File: src/rtl/rv32i_pkg.sv
// rv32i_pkg: shared RV32I ALU control encodings and register-address helpers
package rv32i_pkg;
    localparam int XLEN   = 32;
    localparam int REG_AW = 5;
    localparam logic [REG_AW-1:0] REG_X0 = 5'd0;
    typedef enum logic [1:0] {
        ALU_ADD   = 2'b00,
        ALU_GATE  = 2'b01,
        ALU_SHIFT = 2'b10,
        ALU_SLT   = 2'b11
    } alu_type_e;
    // cu_alu packing, MSB first: {ALUtype[7:6], adtype[5], gatype[4:3], shiftype[2:1], sltype[0]}
    typedef struct packed {
        alu_type_e  alu_type;
        logic       adtype;
        logic [1:0] gatype;
        logic [1:0] shiftype;
        logic       sltype;
    } cu_alu_t;
    // a writer of rd produces a value that a reader of src needs (x0 never matches)
    function automatic logic rd_hit(input logic [REG_AW-1:0] src, input logic [REG_AW-1:0] rd, input logic we);
        return we && rd != REG_X0 && rd == src;
    endfunction
    // either used source of an instruction reads the register written by rd/we
    function automatic logic raw_hit(input logic [REG_AW-1:0] rd, input logic we,
                                     input logic use1, input logic [REG_AW-1:0] rs1,
                                     input logic use2, input logic [REG_AW-1:0] rs2);
        return (use1 && rd_hit(rs1, rd, we)) || (use2 && rd_hit(rs2, rd, we));
    endfunction
endpackage

File: src/rtl/fwd_mux_rv32i.sv
// fwd_mux_rv32i: per-source operand bypass, MEM result beats WB result beats registered regfile data
module fwd_mux_rv32i
    import rv32i_pkg::*;
(
    input  logic [REG_AW-1:0] src,
    input  logic [XLEN-1:0]   reg_data,
    input  logic [REG_AW-1:0] mem_rd,
    input  logic              mem_reg_write,
    input  logic [XLEN-1:0]   mem_result,
    input  logic [REG_AW-1:0] wb_rd,
    input  logic              wb_reg_write,
    input  logic [XLEN-1:0]   wb_result,
    output logic [XLEN-1:0]   fwd
);
    assign fwd = rd_hit(src, mem_rd, mem_reg_write) ? mem_result :
                 rd_hit(src, wb_rd, wb_reg_write)   ? wb_result  : reg_data;
endmodule

File: src/rtl/idex_operand_rv32i.sv
// idex_operand_rv32i: ID/EX register and ALU operand stage; IDEX_FORWARDING_EN enables MEM/WB bypass (else full RAW interlock)
module idex_operand_rv32i
    import rv32i_pkg::*;
(
    input  logic              clock,
    input  logic              rstn,
    input  logic              id_valid,
    output logic              id_ready,
    input  logic              ex_stall,
    input  logic              ex_flush,
    input  logic [XLEN-1:0]   id_pc,
    input  logic [XLEN-1:0]   id_imm,
    input  logic [XLEN-1:0]   id_rs1_data,
    input  logic [XLEN-1:0]   id_rs2_data,
    input  logic [REG_AW-1:0] id_rs1,
    input  logic [REG_AW-1:0] id_rs2,
    input  logic [REG_AW-1:0] id_rd,
    input  logic              id_use1,
    input  logic              id_use2,
    input  logic              id_reg_write,
    input  logic              id_mem_read,
    input  logic              id_alu1src,
    input  logic              id_alu2src,
    input  logic [7:0]        id_cu_alu,
    input  logic [REG_AW-1:0] mem_rd,
    input  logic [REG_AW-1:0] wb_rd,
    input  logic              mem_reg_write,
    input  logic              wb_reg_write,
    input  logic [XLEN-1:0]   mem_result,
    input  logic [XLEN-1:0]   wb_result,
    output logic [XLEN-1:0]   alu_in1,
    output logic [XLEN-1:0]   alu_in2,
    output logic [7:0]        ex_cu_alu,
    output logic [XLEN-1:0]   ex_store_data,
    output logic              ex_valid,
    output logic [REG_AW-1:0] ex_rd,
    output logic              ex_reg_write,
    output logic              ex_mem_read
);
    logic [XLEN-1:0]   ex_pc, ex_imm, ex_rs1_data, ex_rs2_data, fwd1, fwd2;
    logic [REG_AW-1:0] ex_rs1, ex_rs2;
    logic              ex_alu1src, ex_alu2src, hazard, bubble, fwd_mem_we, fwd_wb_we;
    cu_alu_t           ex_cu;

`ifdef IDEX_FORWARDING_EN
    // only a load in EX cannot be bypassed: its data arrives a cycle too late
    assign hazard     = id_valid && raw_hit(ex_rd, ex_valid && ex_mem_read, id_use1, id_rs1, id_use2, id_rs2);
    assign fwd_mem_we = mem_reg_write;
    assign fwd_wb_we  = wb_reg_write;
`else
    // without bypass, any in-flight writer of a source blocks ID until it has left WB
    assign hazard     = id_valid && (raw_hit(ex_rd, ex_valid && ex_reg_write, id_use1, id_rs1, id_use2, id_rs2) ||
                                     raw_hit(mem_rd, mem_reg_write, id_use1, id_rs1, id_use2, id_rs2) ||
                                     raw_hit(wb_rd, wb_reg_write, id_use1, id_rs1, id_use2, id_rs2));
    assign fwd_mem_we = 1'b0;
    assign fwd_wb_we  = 1'b0;
`endif

    assign id_ready = !ex_stall && !hazard;
    assign bubble   = ex_flush || (!ex_stall && hazard);

    fwd_mux_rv32i u_fwd1 (
        .src(ex_rs1), .reg_data(ex_rs1_data),
        .mem_rd(mem_rd), .mem_reg_write(fwd_mem_we), .mem_result(mem_result),
        .wb_rd(wb_rd), .wb_reg_write(fwd_wb_we), .wb_result(wb_result),
        .fwd(fwd1)
    );

    fwd_mux_rv32i u_fwd2 (
        .src(ex_rs2), .reg_data(ex_rs2_data),
        .mem_rd(mem_rd), .mem_reg_write(fwd_mem_we), .mem_result(mem_result),
        .wb_rd(wb_rd), .wb_reg_write(fwd_wb_we), .wb_result(wb_result),
        .fwd(fwd2)
    );

    assign alu_in1       = ex_alu1src ? ex_pc : fwd1;
    assign alu_in2       = ex_alu2src ? ex_imm : fwd2;
    assign ex_store_data = fwd2;
    assign ex_cu_alu     = ex_cu;

    // pipeline register: flush/bubble > stall (with WB refresh of held operands) > load from ID
    always_ff @(posedge clock or negedge rstn) begin
        if (!rstn) begin
            ex_valid     <= 1'b0;
            ex_reg_write <= 1'b0;
            ex_mem_read  <= 1'b0;
            ex_rd        <= '0;
            ex_rs1       <= '0;
            ex_rs2       <= '0;
            ex_pc        <= '0;
            ex_imm       <= '0;
            ex_rs1_data  <= '0;
            ex_rs2_data  <= '0;
            ex_alu1src   <= 1'b0;
            ex_alu2src   <= 1'b0;
            ex_cu        <= '{alu_type: ALU_ADD, default: '0};
        end else if (bubble) begin
            ex_valid     <= 1'b0;
            ex_reg_write <= 1'b0;
            ex_mem_read  <= 1'b0;
        end else if (ex_stall) begin
            if (rd_hit(ex_rs1, wb_rd, wb_reg_write)) ex_rs1_data <= wb_result;
            if (rd_hit(ex_rs2, wb_rd, wb_reg_write)) ex_rs2_data <= wb_result;
        end else begin
            ex_valid     <= id_valid;
            ex_reg_write <= id_valid && id_reg_write;
            ex_mem_read  <= id_valid && id_mem_read;
            ex_rd        <= id_rd;
            ex_rs1       <= id_rs1;
            ex_rs2       <= id_rs2;
            ex_pc        <= id_pc;
            ex_imm       <= id_imm;
            ex_rs1_data  <= id_rs1_data;
            ex_rs2_data  <= id_rs2_data;
            ex_alu1src   <= id_alu1src;
            ex_alu2src   <= id_alu2src;
            ex_cu        <= cu_alu_t'(id_cu_alu);
        end
    end
endmodule

File: config.mk
export PLATFORM = ihp-sg13g2
export DESIGN_NAME = idex_operand_rv32i
export DESIGN_NICKNAME = d
export VERILOG_FILES = /design/src/rtl/rv32i_pkg.sv /design/src/rtl/fwd_mux_rv32i.sv /design/src/rtl/idex_operand_rv32i.sv
export SDC_FILE = /design/constraint.sdc
export NUM_CORES = 1
export LEC_CHECK = 0
export BUFFER_PORTS_ARGS = -buffer_cell sg13g2_buf_2
export CAP_MARGIN = 20
export CORE_ASPECT_RATIO = 0.7
export CORE_MARGIN = 20
export CORE_UTILIZATION = 54
export DETAILED_ROUTE_END_ITERATION = 7
export PLACE_DENSITY = 0.88
export SYNTH_ARGS = -nofsm -noshare
export SYNTH_HDL_FRONTEND = slang
export SYNTH_SLANG_ARGS = --single-unit
File: constraint.sdc
create_clock -name clock -period 2.6 [get_ports clock]
set_input_delay 0.26 -clock clock [delete_from_list [all_inputs] [get_ports clock]]
set_output_delay 0.26 -clock clock [all_outputs]
set_load 0.02 [all_outputs]
# Word level (Yosys, flattened, before mapping)
# Index checks and enable logic that the tools add are counted.
dict set report totals {
  ff_bits 156
  in_bits 238
  output_inout_bits 113
  word_cells 79
}
dict set report classes {
  n_eq_ne 11
  mux 12
  bitwise_logic 2
  n_reduce_logical 37
}
# operator count
set op_table {}
lappend op_table {{32-bit two-way mux} 6}
lappend op_table {{5-bit equality test} 8}
lappend op_table {{1-bit logical AND} 23}
lappend op_table {{5-bit nonzero test} 3}
lappend op_table {{1-bit logical OR} 6}
lappend op_table {{1-bit two-way mux} 6}
lappend op_table {{2-bit by 1-bit != test with 1-bit output (second input constant)} 3}
lappend op_table {{2-bit AND reduction} 3}
lappend op_table {{1-bit logical NOT} 2}
lappend op_table {{1-bit NOT} 2}

# Depth between registers and ports, before layout
# Gate-level depths: netlist of the first run.
dict set report logic_depth {
  word_depth 12
  ltp_mapped 11
  depth_no_buf 7
}

# Cells and area by module
# Synthesis of the first run repeated with hierarchy kept, for this count alone.
dict set report unflattened {
  hier_cells 745
  hier_area_um2 17777.5
}
# module n_inst cells_each area_each_um2 seq_area_each_um2
set by_module_without_submodules {}
lappend by_module_without_submodules {idex_operand_rv32i 1 563 14475.3 7642.3}
lappend by_module_without_submodules {fwd_mux_rv32i 2 91 1651.1 0.0}

# Worst setup path before layout of the first run
# Ideal clock, no wire load.
dict set report synth_path {
  path_kind {input -> register}
  start {in wb_rd[2]}
  end {reg ex_rd[1]}
  setup_time_ns 0.123
  arrival_time_ns 1.342
  required_ns 2.477
  slack_ns 1.136
  stages 10
  path_buffers 4
  cell_sequence {buf_8 > or4_1 > o21ai_1 > a21o_2 > nand3_1 > a21oi_2 > buf_8 > buf_16 > buf_16 > mux2_1}
}
dict set report synth_via {
  elab_chain_cells 11
  elab_cells_between_ends 15
  classes_between {eq/ne: 2; bitwise: 1; reduce/logical: 12}
}
# item line
set synth_rtl {}
lappend synth_rtl {{start, declared} idex_operand_rv32i.sv:26} ;# input logic [REG_AW-1:0] wb_rd,
lappend synth_rtl {{5-bit nonzero test} --}
lappend synth_rtl {{1-bit logical AND (2 in a row)} rv32i_pkg.sv:22} ;# return we && rd != REG_X0 && rd == src;
lappend synth_rtl {{1-bit logical AND} rv32i_pkg.sv:28} ;# return (use1 && rd_hit(rs1, rd, we)) || (use2 && rd_hit(rs2, rd, we));
lappend synth_rtl {{1-bit logical OR (*)} rv32i_pkg.sv:28}
lappend synth_rtl {{1-bit logical OR (*)} idex_operand_rv32i.sv:53} ;# raw_hit(mem_rd, mem_reg_write, id_use1, id_rs1, id_use2, id_rs2) ||
lappend synth_rtl {{1-bit logical AND (*)} idex_operand_rv32i.sv:52} ;# assign hazard = id_valid && (raw_hit(ex_rd, ex_valid && ex_reg_write, id_use1, id_rs1, id_use2, id_rs2) ||
lappend synth_rtl {{1-bit logical AND (*)} idex_operand_rv32i.sv:60} ;# assign bubble = ex_flush || (!ex_stall && hazard);
lappend synth_rtl {{1-bit logical OR (*)} idex_operand_rv32i.sv:60}
lappend synth_rtl {{1-bit NOT (no source line) (*)} --}
lappend synth_rtl {{2-bit AND reduction (no source line) (*)} --}
lappend synth_rtl {{end signal, assigned} idex_operand_rv32i.sv:108} ;# ex_rd <= id_rd;
lappend synth_rtl {{end, declared} idex_operand_rv32i.sv:36} ;# output logic [REG_AW-1:0] ex_rd,
# Every way passes the cells marked *; elsewhere a longest branch is shown, timed or not.
# A chain may end at the register's enable or synchronous reset.

# Worst setup path after layout of the first run
dict set report layout_path {
  start {reg ex_rd[4]}
  end {reg ex_pc[15]}
}
dict set report layout_via {
  elab_chain_cells 12
  elab_cells_between_ends 16
  classes_between {eq/ne: 2; bitwise: 1; reduce/logical: 13}
}
# item line
set layout_rtl {}
lappend layout_rtl {{5-bit nonzero test} rv32i_pkg.sv:22}
lappend layout_rtl {{1-bit logical AND (2 in a row)} rv32i_pkg.sv:22}
lappend layout_rtl {{1-bit logical AND} rv32i_pkg.sv:28}
lappend layout_rtl {{1-bit logical OR (*)} rv32i_pkg.sv:28}
lappend layout_rtl {{1-bit logical OR (*)} idex_operand_rv32i.sv:52}
lappend layout_rtl {{1-bit logical OR (*)} idex_operand_rv32i.sv:53}
lappend layout_rtl {{1-bit logical AND (*)} idex_operand_rv32i.sv:52}
lappend layout_rtl {{1-bit logical AND (*)} idex_operand_rv32i.sv:60}
lappend layout_rtl {{1-bit logical OR (*)} idex_operand_rv32i.sv:60}
lappend layout_rtl {{1-bit NOT (no source line) (*)} --}
lappend layout_rtl {{2-bit AND reduction (no source line) (*)} --}
lappend layout_rtl {{end signal, assigned} idex_operand_rv32i.sv:111} ;# ex_pc <= id_pc;
lappend layout_rtl {{end, declared} idex_operand_rv32i.sv:40} ;# logic [XLEN-1:0] ex_pc, ex_imm, ex_rs1_data, ex_rs2_data, fwd1, fwd2;
# Marked as above.

==> results of run 1 <==
[cell usage after synthesis, drive strengths merged]
master and n:
or4 2, a21oi 2, or2 1, nand4 2, nand2b 2, nand3b 2
buf 37, o21ai 5, dfrbpq 156, nor2 3, nor2b 1, xor2 28
nand2 5, nand3 10, nor4 9, nor3 1, a21o 3, mux2 281
xnor2 12
[where the power goes]
group	total, mW	internal [mW]	switching (mW)
clock	2.65	1.83	0.824
combinational	1.42	0.747	0.669
sequential	3.89	3.71	0.185
total	7.96	6.28	1.68
[cells by family after synthesis]
logic type	share of synthesized area, %
flops	52.9
buf+inv	4.37
mux	35.3
compound gates	0.753
simple gates	2.75
xor+xnor	4.02
[worst paths after layout]
path | startpoint | endpoint | slack, ps | cells past startpoint
max in group asynchronous | rstn | ex_cu_alu[1] | 1730 | 4
setup / recovery | ex_rd[4] | ex_pc[15] | 720 | 9
hold / removal | id_pc[17] | ex_pc[17] | 80 | 2
setup reg to reg | ex_rd[4] | ex_pc[15] | 720 | 9
hold reg to reg | ex_mem_read | ex_mem_read | 300 | 2
min in group asynchronous | rstn | ex_rs2_data[26] | 290 | 2
[layout make-up]
class | instances | area share, %
Clock buffer | 49 | 8.01
Clock inverter | 4 | 0.116
Multi-Input combinational cell | 369 | 33.0
Sequential cell | 156 | 40.7
Timing Repair Buffer | 390 | 18.2
[metrics by stage]
stage	worst slack [ps]	power, mW	cells	hold slack, ps
6_report	715	7.96	968	75.2
5_1_grt	573	8.20	968	31.3
4_1_cts	715	7.97	968	57.9
3_5_place_dp	597	5.30	915	277
3_3_place_gp	659	5.27	915	275
2_1_floorplan	1140	4.72	562	299
[sequential cells by signal, summed over array words and instances (netlist names)]
name / flops
ex_reg_write: 1
ex_pc: 32
ex_rs1_data: 32
ex_rs2: 5
ex_alu2src: 1
ex_imm: 32
ex_alu1src: 1
ex_rd: 5
ex_valid: 1
ex_rs1: 5
ex_mem_read: 1
ex_cu_alu: 8
ex_rs2_data: 32
[worst max-delay path: cells and delay by family, from the launching register on]
kind                      cells  cell delay, ps
and+or+nand+nor               3             260
muxes                         1             230
DFF                           1             280
AOI/OAI and AO/OA             2             300
xor gates and xnor gates      1             160
buffers and inverters         2             530
[layer usage]
metal / vias to the layer above / global-route usage, % / wire length [um] / share of wire, %
Metal3: 68 / 18.5 / 16400 / 45
Metal2: 2803 / 27.3 / 19400 / 53
Metal5: - / 0 / 0 / 0
Metal1: 2979 / - / - / -
Metal4: 0 / 0.233 / 519 / 1.4
==> flow_metrics.py, run 1 <==
metrics = {
    "run_status": {
        "outcome": "finished, violations left",
        "violations": "fanout limit",
    },
    "synthesis": {
        "synth_area_leaders": "dfrbpq_1 53%, mux2_1 35%, xor2_1 2.8%, buf_8 2.8%, xnor2_1 1.2%",
        "avgSynthCellArea_um2": 25.7,
        "yosysWarnings": 1,
        "netlist_area_um2": 14500,
        "synth_top_area_cell": "dfrbpq_1",
        "synth_nets": 800,
        "ys_ff_latch": 156,
        "synth_seq_area_share_pct": 52.9,
        "synth_cell_types": 27,
        "synth_cells": 562,
        "yosys.area.top_type_share_pct": 52.9,
    },
    "floorplanning": {
        "ioPinCount": 351,
        "core_um2": 25800,
        "dieArea_um2": 41700,
        "die_y_um": 177,
        "die_x_um": 236,
        "start_util_pct": 55.9,
        "rows": 35,
        "num_tap_cells": 0,
    },
    "clock_tree": {
        "htreeDepth": 5,
        "cts_buffer_depth": 3,
        "cts_sinks": 156,
        "cts_resized": 0,
        "holdBufCountCts": 0,
        "insertion_delay_ps": 370,
        "cts_buffers": 49,
        "root_buffer": "buf_8",
        "clk_pin_slew_worst_paths_ps": 30,
        "cts_setup_buffers": 0,
        "cts_tree": "done",
    },
    "sta": {
        "period_share_pct": 72.5,
        "rsz0062_at_grt": "false",
        "finalSetupViolCount": 0,
        "fin_crit_ps": 1880,
        "hold_viol": 0,
        "slew_viol_final": 0,
        "fmax_mhz": 531,
        "tns_ps": 0,
        "tightestPinTransition_ps": 287,
        "relSlewSlack_pct": 88.6,
        "timing.clock.skew_ps": 14.9,
        "drv_fanout": 1,
    },
    "drt": {
        "vias": 5850,
        "wirelength_um": 36200,
        "firstDrtPassIters": 4,
        "viasPerCell": 6.04,
        "ant_nets": 0,
        "wire_per_inst_um": 37.4,
        "drc": 0,
        "drt_iter0_drc": 234,
    },
    "finish": {
        "nets": 1204,
        "drive_gt1_share_pct": 38.9,
        "diodes": 0,
        "final_common_cell": "buf_2",
        "register_area_um2": 7640,
        "nFillCells": 1015,
        "mostFrequentLayoutCells": "322 x buf_2, 281 x mux2_1, 156 x dfrbpq_1",
        "final_util_pct": 72.6,
        "layout-area-overhead-vs-synth_pct": 29.8,
        "final_area_um2": 18800,
        "multiInputGateArea_um2": 6190,
    },
    "job": {
        "maxCapViolCount": 0,
    },
    "worst_setup_path": {
        "worst_ep_arrival_time_ps": 2130,
        "critPathLaunchType": "flop",
        "crit_chain": "xor2_1 -> nor4_1 -> nand3_1 -> a21o_1 -> nand3_1 -> a21oi_2 -> buf_1 -> buf_1 -> mux2_1",
        "critical_path.max_stage_delay_ps": 300,
        "cp.required_ps": 2850,
        "crit_fanout": 8,
        "crit_type": "reg -> reg",
        "endpoint_kind": "flop",
        "cp_slowest_cell": "buf_1",
    },
    "global_routing": {
        "grt_max_degree": 17,
        "grtUsageTotal_pct": 11.3,
        "grt_pass1_vias": 6596,
        "grt_pass1_wl_um": 52300,
        "antenna_found_initial": 0,
        "grt.overflow.total": 0,
    },
    "placement": {
        "gp_congestion": 0.614,
        "dpl_cell_area_um2": 17200,
        "dp_hpwl_um": 27900,
        "portBuffers": 318,
    },
    "pwr": {
        "power.density_nw_per_um2": 424,
        "irDropWorstVdd_mv": 5.34,
        "p_leak_nw": 621,
    },
    "worst_hold_path": {
        "hold_path_class": "in -> reg",
    },
}
Power figures use the tool's default switching activity.
==> run 2: changes to the inputs <==
Settings changed: ABC_AREA from default to 1, CORE_UTILIZATION 54 to 47, PLACE_DENSITY 0.88 to 0.79.
Clock period 2.6 ns to 1.6 ns, I/O delays scaled along.
==> run 2 against run 1 <==
Against the previous run:
- the run still ends with fanout limit unresolved
- register-to-register slack worse by 700 ps
- wire length is 29% higher
- global-route usage is 0.19 points higher
- worst hold slack worse by 42 ps
- clock power is 63% higher
- core utilization is 3.5 points lower
- final cell count is 65% higher
- sequential share of layout area is 7.8 points lower
- highest routed layer is now Metal5
==> flow_metrics.py, run 2 <==
metrics = {
    "worst_setup_path": {
        "critical_path.max_stage_delay_ps": 210,
        "crit_fanout": 8,
        "endpoint_kind": "flop",
        "cp.required_ps": 1810,
        "crit_type": "reg -> reg",
        "crit_chain": "buf_1 -> nor4_2 -> a21oi_1 -> nand2_1 -> nand3_1 -> buf_1 -> nand2_1 -> nand3_1 -> buf_4 -> buf_16 -> buf_2 -> o21ai_1",
        "critPathLaunchType": "flop",
        "cp_slowest_cell": "dfrbpq_2",
        "worst_ep_arrival_time_ps": 1800,
    },
    "floorplanning": {
        "ioPinCount": 351,
        "die_y_um": 196,
        "start_util_pct": 48.5,
        "rows": 40,
        "num_tap_cells": 0,
        "dieArea_um2": 51400,
        "core_um2": 33600,
        "die_x_um": 263,
    },
    "synthesis": {
        "synth_top_area_cell": "dfrbpq_1",
        "avgSynthCellArea_um2": 15.6,
        "synth_nets": 1284,
        "yosysWarnings": 1,
        "synth_cell_types": 26,
        "synthTopCellsByCount": "218 x nand2_1, 159 x inv_1, 159 x o21ai_1",
        "synth_area_leaders": "dfrbpq_1 47%, nand2_1 9.7%, o21ai_1 8.9%, mux2_1 7.1%, inv_1 5.3%",
        "netlist_area_um2": 16300,
        "synth_cells": 1046,
        "synth_seq_area_share_pct": 46.9,
        "synth.most_common_cell": "nand2_1",
        "synthFlopType": "dfrbpq_1",
        "ys_ff_latch": 156,
        "yosys.area.top_type_share_pct": 46.9,
    },
    "drt": {
        "ant_nets": 0,
        "viasPerCell": 5.63,
        "metal4_length_um": 1800,
        "drt_iter0_drc": 579,
        "wirelength_um": 46600,
        "firstDrtPassIters": 5,
        "vias": 9002,
        "wl_metal3_um": 21200,
        "drc": 0,
        "wl_metal2_um": 23600,
        "wire_per_inst_um": 29.2,
    },
    "sta": {
        "tns_ps": 0,
        "relSlewSlack_pct": 87.5,
        "fin_crit_ps": 1590,
        "period_share_pct": 99.3,
        "rsz0062_at_grt": "true",
        "hold_viol": 0,
        "slew_viol_final": 0,
        "tightestPinTransition_ps": 313,
        "finalSetupViolCount": 0,
        "fmax_mhz": 630,
        "drv_fanout": 1,
        "timing.clock.skew_ps": 4.96,
    },
    "clock_tree": {
        "htreeDepth": 5,
        "cts_buffer_depth": 3,
        "cts_buffers": 49,
        "insertion_delay_ps": 370,
        "root_buffer": "buf_8",
        "cts_tree": "done",
        "cts_sinks": 156,
        "clk_pin_slew_worst_paths_ps": 30,
    },
    "global_routing": {
        "grt_pass1_wl_um": 67400,
        "grtUsageTotal_pct": 11.5,
        "antenna_found_initial": 0,
        "grt_pass1_vias": 8970,
        "grt_max_degree": 17,
        "grt.overflow.total": 0,
    },
    "finish": {
        "fin_cells": 1599,
        "nets": 1835,
        "layout-area-overhead-vs-synth_pct": 42.7,
        "final_util_pct": 69.2,
        "final_common_cell": "buf_2",
        "drive_gt1_share_pct": 34.6,
        "diodes": 0,
        "mostFrequentLayoutCells": "342 x buf_2, 193 x nand2_1, 161 x inv_1",
        "final_area_um2": 23200,
    },
    "placement": {
        "dpl_cell_area_um2": 19500,
        "gp_congestion": 0.632,
        "dp_cells": 1446,
        "dp_hpwl_um": 35400,
        "portBuffers": 318,
    },
    "run_status": {
        "violations": "fanout limit",
        "outcome": "finished, violations left",
    },
    "pwr": {
        "p_leak_nw": 875,
        "irDropWorstVdd_mv": 14.1,
        "power.density_nw_per_um2": 555,
    },
    "job": {
        "maxCapViolCount": 0,
    },
    "worst_hold_path": {
        "hold_path_class": "in -> reg",
    },
}
run 2: changes by cell type in the layout (fill, tap and decap cells not counted), sizes merged, moves of 3 or more:
cell / delta
nand2: +285
mux2: -217
inv: +163
o21ai: +154
buf: +102
dlygate4sd3: +82
nand4: +62
xor2: -20
nor2: +14
xnor2: +7
nor4: -6
a21oi: +5
nor2b: +3
run 2: metrics by stage:
stage | setup slack, ps | hold slack (ps) | power (mW)
after floorplan | 319 | 257 | 7.36
after global placement | 5.52 | 276 | 8.25
after detailed placement | -35.4 | 279 | 8.31
after CTS | 2.73 | 7.73 | 12.8
after global routing | -111 | 23.0 | 13.3
final | 11.5 | 32.7 | 12.9
run 2: logic make-up after synthesis:
kind of cell	count (synthesis)	share of synthesized area (%)
buf+inv	238	13.3
compound gates	167	9.32
flops	156	46.9
simple gates	394	21.0
mux	64	7.13
xor+xnor	27	2.41
run 2: worst max-delay path, delay by kind of cell, from the launching register on:
family	cells	cell delay (ps)
flops	1	210
compound gates	2	250
buf+inv	5	520
simple gates	5	430
run 2: final cells by class:
type / instances / area (um^2)
fill: 1507 / 10400
timing repair buffer: 575 / 6550
clock inverter: 4 / 21.8
inverter: 163 / 905
sequential: 156 / 7650
multi-input combinational: 652 / 6610
clock buffer: 49 / 1500
run 2: repair_timing:
item	4_1_cts	5_1_grt
pin swaps	2	16
setup endpoints to repair	28	147
endpoints found under the hold margin	83	0
hold buffers	83	0
resized for setup	10	93
setup buffers	0	18
run 2: final timing paths:
kind / depth (start not counted) / to / slack [ps] / startpoint
max in group asynchronous: 3 / ex_rd[4] / 980 / rstn
worst max register to register: 12 / ex_imm[24] / 10 / ex_rd[3]
worst min register to register: 2 / ex_pc[25] / 290 / ex_pc[25]
min in group asynchronous: 2 / ex_rs1_data[16] / 170 / rstn
worst min-delay path: 4 / ex_mem_read / 30 / ex_flush
worst max-delay path: 12 / ex_imm[24] / 10 / ex_rd[3]
run 2: metal layers:
metal,global-route usage (%),up-vias,share of wire [%]
Metal5,0,-,0.030
Metal4,0.101,2,3.9
Metal3,19.0,280,45
Metal2,27.6,4137,51
Metal1,-,4583,-
run 2: power breakdown:
part | total (mW) | switching [mW] | internal, mW
registers | 6.20 | 0.282 | 5.92
logic | 2.38 | 1.20 | 1.17
clock network | 4.32 | 1.35 | 2.97
total | 12.9 | 2.84 | 10.1
